`config.mk`:
```
export PLATFORM = ihp-sg13g2
export DESIGN_NAME = uart_rx_16x_flat
export DESIGN_NICKNAME = d
export VERILOG_FILES = /design/src/rtl/uart_rx_16x_if.sv /design/src/rtl/uart_rx_16x.sv /design/src/flat_wrapper.sv
export SDC_FILE = /design/constraint.sdc
export NUM_CORES = 1
export LEC_CHECK = 0
export ABC_AREA = 1
export BUFFER_PORTS_ARGS = -buffer_cell sg13g2_buf_2
export CORE_MARGIN = 20
export CORE_UTILIZATION = 40
export CTS_CLUSTER_SIZE = 4
export DETAILED_ROUTE_END_ITERATION = 16
export GPL_ROUTABILITY_DRIVEN = 0
export SLEW_MARGIN = 10
export SYNTH_ARGS = -nofsm -noshare
export SYNTH_HDL_FRONTEND = slang
export SYNTH_SLANG_ARGS = --single-unit
```
`constraint.sdc`:
```
create_clock -name iClk -period 1.9 [get_ports iClk]
set_input_delay 0.38 -clock iClk [delete_from_list [all_inputs] [get_ports iClk]]
set_output_delay 0.38 -clock iClk [all_outputs]
set_load 0.01 [all_outputs]
```
`src/rtl/uart_rx_16x_if.sv`:
```
// rtl/uart_rx_16x_if.sv - tick/serial inputs and byte/status outputs of the 16x UART receiver
interface uart_rx_16x_if #(
    parameter int DATA_BITS = 8
);
    logic                 iB_Tick;
    logic                 iRx;
    logic [DATA_BITS-1:0] oRx_Data;
    logic                 oRx_Done;
    logic                 oFrame_Err;
    logic                 oRx_Busy;

    modport master (
        output iB_Tick, iRx,
        input  oRx_Data, oRx_Done, oFrame_Err, oRx_Busy
    );

    modport slave (
        input  iB_Tick, iRx,
        output oRx_Data, oRx_Done, oFrame_Err, oRx_Busy
    );
endinterface

```
`src/rtl/uart_rx_16x.sv`:
```
// rtl/uart_rx_16x.sv - 8N1 UART receiver, 16x oversampled, 3-sample majority vote per bit
module uart_rx_16x #(
    parameter int DATA_BITS  = 8,
    parameter int OVERSAMPLE = 16,
    parameter int VOTE_POS   = 7
) (
    input  logic          iClk,
    input  logic          iRst_n,
    uart_rx_16x_if.slave  bus
);
    localparam int CW = (OVERSAMPLE > 1) ? $clog2(OVERSAMPLE) : 1;
    localparam int BW = (DATA_BITS > 1) ? $clog2(DATA_BITS) : 1;
    localparam logic [CW-1:0] T_V0   = CW'(VOTE_POS);
    localparam logic [CW-1:0] T_V1   = CW'(VOTE_POS + 1);
    localparam logic [CW-1:0] T_V2   = CW'(VOTE_POS + 2);
    localparam logic [CW-1:0] T_LAST = CW'(OVERSAMPLE - 1);
    localparam logic [BW-1:0] B_LAST = BW'(DATA_BITS - 1);

    typedef enum logic [2:0] {IDLE, START, DATA, STOP, WAIT_HIGH} state_t;

    state_t               state;
    logic [CW-1:0]        tick_cnt;
    logic [BW-1:0]        bit_cnt;
    logic [DATA_BITS-1:0] shift;
    logic [DATA_BITS-1:0] rx_data;
    logic                 rx_done;
    logic                 frame_err;
    logic                 rx_meta;
    logic                 rx_s;
    logic                 v0;
    logic                 v1;
    logic                 maj;

    // Sync flops reset high so a reset never looks like a start bit.
    always_ff @(posedge iClk or negedge iRst_n) begin
        if (!iRst_n) begin
            rx_meta <= 1'b1;
            rx_s    <= 1'b1;
        end else begin
            rx_meta <= bus.iRx;
            rx_s    <= rx_meta;
        end
    end

    // Third vote sample is the live rx_s on the decision tick.
    assign maj = (v0 & v1) | (v0 & rx_s) | (v1 & rx_s);

    always_ff @(posedge iClk or negedge iRst_n) begin
        if (!iRst_n) begin
            state     <= IDLE;
            tick_cnt  <= '0;
            bit_cnt   <= '0;
            shift     <= '0;
            rx_data   <= '0;
            rx_done   <= 1'b0;
            frame_err <= 1'b0;
            v0        <= 1'b0;
            v1        <= 1'b0;
        end else begin
            rx_done   <= 1'b0;
            frame_err <= 1'b0;
            if (bus.iB_Tick) begin
                case (state)
                    IDLE: begin
                        tick_cnt <= '0;
                        if (!rx_s) state <= START;
                    end
                    WAIT_HIGH: begin
                        tick_cnt <= '0;
                        if (rx_s) state <= IDLE;
                    end
                    default: begin
                        tick_cnt <= (tick_cnt == T_LAST) ? '0 : tick_cnt + 1'b1;
                        if (tick_cnt == T_V0) v0 <= rx_s;
                        if (tick_cnt == T_V1) v1 <= rx_s;
                        if (tick_cnt == T_V2) begin
                            case (state)
                                START: begin
                                    if (maj) begin
                                        state    <= IDLE;
                                        tick_cnt <= '0;
                                    end
                                end
                                DATA: shift <= {maj, shift[DATA_BITS-1:1]};
                                STOP: begin
                                    // Leave STOP early to gain resync margin for the next start bit.
                                    tick_cnt <= '0;
                                    if (maj) begin
                                        rx_data <= shift;
                                        rx_done <= 1'b1;
                                        state   <= IDLE;
                                    end else begin
                                        frame_err <= 1'b1;
                                        state     <= WAIT_HIGH;
                                    end
                                end
                                default: ;
                            endcase
                        end
                        if (tick_cnt == T_LAST) begin
                            if (state == START) begin
                                state   <= DATA;
                                bit_cnt <= '0;
                            end else if (state == DATA) begin
                                if (bit_cnt == B_LAST) state <= STOP;
                                else bit_cnt <= bit_cnt + 1'b1;
                            end
                        end
                    end
                endcase
            end
        end
    end

    assign bus.oRx_Data   = rx_data;
    assign bus.oRx_Done   = rx_done;
    assign bus.oFrame_Err = frame_err;
    assign bus.oRx_Busy   = (state != IDLE);
endmodule

```
`src/flat_wrapper.sv`:
```
// flat-port wrapper written by rule: the top's interface ports become plain ports
module uart_rx_16x_flat 
#(
    parameter int DATA_BITS  = 8,
    parameter int OVERSAMPLE = 16,
    parameter int VOTE_POS   = 7
)
  (iClk, iRst_n, bus_iB_Tick, bus_iRx, bus_oRx_Data, bus_oRx_Done, bus_oFrame_Err, bus_oRx_Busy);
  uart_rx_16x_if #(.DATA_BITS(DATA_BITS)) bus_i ();
  input  logic iClk;
  input  logic iRst_n;
  input wire logic [$bits(bus_i.iB_Tick)-1:0] bus_iB_Tick;
  input wire logic [$bits(bus_i.iRx)-1:0] bus_iRx;
  output wire logic [$bits(bus_i.oRx_Data)-1:0] bus_oRx_Data;
  output wire logic [$bits(bus_i.oRx_Done)-1:0] bus_oRx_Done;
  output wire logic [$bits(bus_i.oFrame_Err)-1:0] bus_oFrame_Err;
  output wire logic [$bits(bus_i.oRx_Busy)-1:0] bus_oRx_Busy;
  assign bus_i.iB_Tick = bus_iB_Tick;
  assign bus_i.iRx = bus_iRx;
  assign bus_oRx_Data = bus_i.oRx_Data;
  assign bus_oRx_Done = bus_i.oRx_Done;
  assign bus_oFrame_Err = bus_i.oFrame_Err;
  assign bus_oRx_Busy = bus_i.oRx_Busy;
  uart_rx_16x #(.DATA_BITS(DATA_BITS), .OVERSAMPLE(OVERSAMPLE), .VOTE_POS(VOTE_POS)) u_core (.iClk(iClk), .iRst_n(iRst_n), .bus(bus_i));
endmodule
```
==> flow_metrics.py <==
metrics = {
    "clock_tree": {
        "cts_root_buffer": "buf_4",
        "hold_buffers": 0,
        "cts.sinks": 32,
        "clk_pin_slew_worst_paths_ns": 0.04,
        "cts_tree": "built",
        "clock_latency_ns": 0.22,
        "cts.repair.resized": 0,
        "htree_levels": 3,
        "numCtsBuffers": 9,
        "clockBufferDepth": 2,
        "cts_setup_buffers": 0,
    },
    "power": {
        "p_comb_frac": 0.092,
        "power_switching_share": 0.1797,
        "power_density_nw_per_um2": 494.2,
        "p_leak_nw": 210.7,
        "seq_power_share": 0.688,
        "p_clk_frac": 0.219,
        "cellInternalPower_w": 0.001196,
        "p_switching_w": 0.0002622,
        "peakVddDrop_uv": 3606,
    },
    "timing": {
        "tightestPinTransition_ns": 0.2198,
        "fin_crit_sh": 0.6754,
        "finalMaxSlewViolations": 0,
        "period_needed_ns": 1.283,
        "setup-violations-final": 0,
        "fin_tns_setup_ns": 0,
        "hold_viol": 0,
        "fmax_ghz": 0.7793,
        "rsz0062_at_grt": "false",
        "drv_fanout": 0,
        "finClkSkew_ns": 0.003480,
        "maxSlewHeadroom": 0.9123,
    },
    "synth": {
        "syn_inst": 170,
        "ys_seq_elements": 32,
        "synth_seq_area_share": 0.5842,
        "synth_fp_nets": 174,
        "synth_area_um2": 2683,
        "synth_cell_types": 20,
        "yosys_warnings": 1,
        "postSynthAreaPerCell_um2": 15.79,
    },
    "floorplanning": {
        "io_pins": 15,
        "fp.coreArea_um2": 6169,
        "dieWidth_um": 121.9,
        "taps": 0,
        "die_y_um": 121.9,
        "start_util": 0.4350,
        "rows": 20,
        "design.die.area_um2": 14860,
    },
    "global_route": {
        "grt_max_degree": 9,
        "grt_pass1_vias": 1183,
        "grt_usage": 0.04260,
        "grt-ovfl-total": 0,
        "grt_pass1_wl_um": 6782,
        "antenna_found_initial": 0,
    },
    "critical_path": {
        "critical_path.endpoint_type": "flop",
        "crit_slowest_cell": "dfrbpq_1",
        "worstPathCellList": "inv_4 > nor2_2 > nand3_1 > nor3_2 > buf_1 > buf_1 > nand2_1 > o21ai_1",
        "critPathArrivalTime_ns": 1.37,
        "critPathRequiredTime_ns": 1.99,
        "critPathMaxStageDelay_ns": 0.23,
        "startpoint_type": "flop",
        "cp_max_fo": 8,
        "critPathKind": "reg2reg",
        "cpMostUsedCell": "buf_1",
    },
    "route": {
        "num_vias": 1108,
        "wl_um": 4006,
        "antenna_left": 0,
        "drt_iter0_markers": 88,
        "first_pass_iters": 4,
        "vias_per_cell": 5.568,
        "wl_per_cell_um": 20.13,
        "drcViolationCount": 0,
    },
    "final_layout": {
        "drive_above_1_share": 0.1558,
        "stdcell_area_um2": 2952,
        "area_growth_syn_to_layout_pct": 10.01,
        "diodes": 0,
        "fin_nets": 205,
    },
    "placement": {
        "port-buffer-count": 14,
        "dpl.hpwl_um": 3100,
        "postPlaceCellArea_um2": 2821,
    },
    "worst_hold_path": {
        "hold_class": "reg2reg",
    },
    "run_status": {
        "status": "completed",
    },
    "job": {
        "maxCapViolations": 0,
    },
}
-- cell usage after synthesis (all sizes together) --
cell type  instances  area (um^2)
nand3b             1        12.70
nor2              21        163.3
inv               25        143.3
or2                1        9.072
nand2             43        319.3
dfrbpq            32         1568
buf                2        47.17
and3               1        12.70
a22oi              1        10.85
nand3              7        63.50
nor2b              1        9.072
o21ai             24        217.7
nand2b             1        9.072
nor3               3        34.47
a21oi              7        63.50
-- per-layer routing --
layer	routed length, um	up-vias	global-route usage	part of all wire
Metal1	-	627	-	-
Metal2	2293	471	0.1119	0.57
Metal3	1681	10	0.06432	0.42
Metal4	30	0	0	0.0075
Metal5	0	-	0	0
-- critical path: cells and delay by family, from the launching register on --
family,cells,cell delay [ns]
and+or+nand+nor,4,0.46
buffers and inverters,3,0.42
DFF,1,0.23
AOI/OAI and AO/OA,1,0.05
-- stage by stage --
stage,hold WS [ns],power [W],worst slack (ns),utilization,std cells
after floorplan,0.1836,0.001107,0.8088,-,170
after global placement,0.1847,0.001144,0.5748,0.4574,190
after detailed placement,0.1842,0.001148,0.5336,0.4574,190
after CTS,0.1947,0.001470,0.6117,0.4785,199
after global routing,0.1983,0.001520,0.4980,0.4785,199
final,0.1941,0.001459,0.6168,0.4785,199
-- registers in the layout (all words and copies together) (netlist names) --
signal and flops:
u_core.bus.oRx_Data 8, u_core.shift 8, u_core.tick_cnt 4, u_core.bit_cnt 3, u_core.state 3, u_core.bus.oFrame_Err 1
u_core.bus.oRx_Done 1, u_core.rx_meta 1, u_core.rx_s 1, u_core.v0 1, u_core.v1 1
-- final cells by class --
cell class,instances,area [um^2]
fill,375,3217
sequential,32,1568
multi-input combinational,111,925.3
timing repair buffer,22,185.1
inverter,25,143.3
clock buffer,9,130.6
-- power groups by stage --
| stage | logic (W) | registers, W | clock network (W) |
|---|---|---|---|
| 2_1_floorplan | 0.000102 | 0.00101 | 0 |
| 3_3_place_gp | 0.000132 | 0.00101 | 0 |
| 3_5_place_dp | 0.000134 | 0.00101 | 0 |
| 4_1_cts | 0.000135 | 0.00100 | 0.000329 |
| 5_1_grt | 0.000157 | 0.00101 | 0.000354 |
| 6_report | 0.000135 | 0.00100 | 0.000320 |
-- path summary, 6_finish.rpt --
| kind | from | to | slack, ns | depth (start not counted) |
|---|---|---|---|---|
| setup reg to reg | u_core.tick_cnt[3]$_DFFE_PN0P_ | u_core.shift[1]$_DFFE_PN0P_ | 0.62 | 8 |
| hold / removal | u_core.rx_meta$_DFF_PN1_ | u_core.rx_s$_DFF_PN1_ | 0.19 | 0 |
| max in group asynchronous | iRst_n | u_core.tick_cnt[0]$_DFFE_PN0P_ | 1.05 | 3 |
| setup / recovery | u_core.tick_cnt[3]$_DFFE_PN0P_ | u_core.shift[1]$_DFFE_PN0P_ | 0.62 | 8 |
| min in group asynchronous | iRst_n | u_core.shift[3]$_DFFE_PN0P_ | 0.39 | 1 |
| hold reg to reg | u_core.rx_meta$_DFF_PN1_ | u_core.rx_s$_DFF_PN1_ | 0.19 | 0 |
-- cells in the final DEF (no fill, tap or decap), drive strengths merged --
cell,Yosys,final
nand2b,1,1
nand2,43,43
o21ai,24,24
nand3b,1,1
inv,25,25
dfrbpq,32,32
or2,1,1
nand3,7,7
a21oi,7,7
buf,2,31
nor2b,1,1
nor3,3,3
and3,1,1
a22oi,1,1
nor2,21,21
-- kinds of logic after synthesis --
group / synth area share
simple gates: 0.2360
compound gates: 0.1088
buf+inv: 0.07099
flops: 0.5842
(Power assumes the default switching activity.)
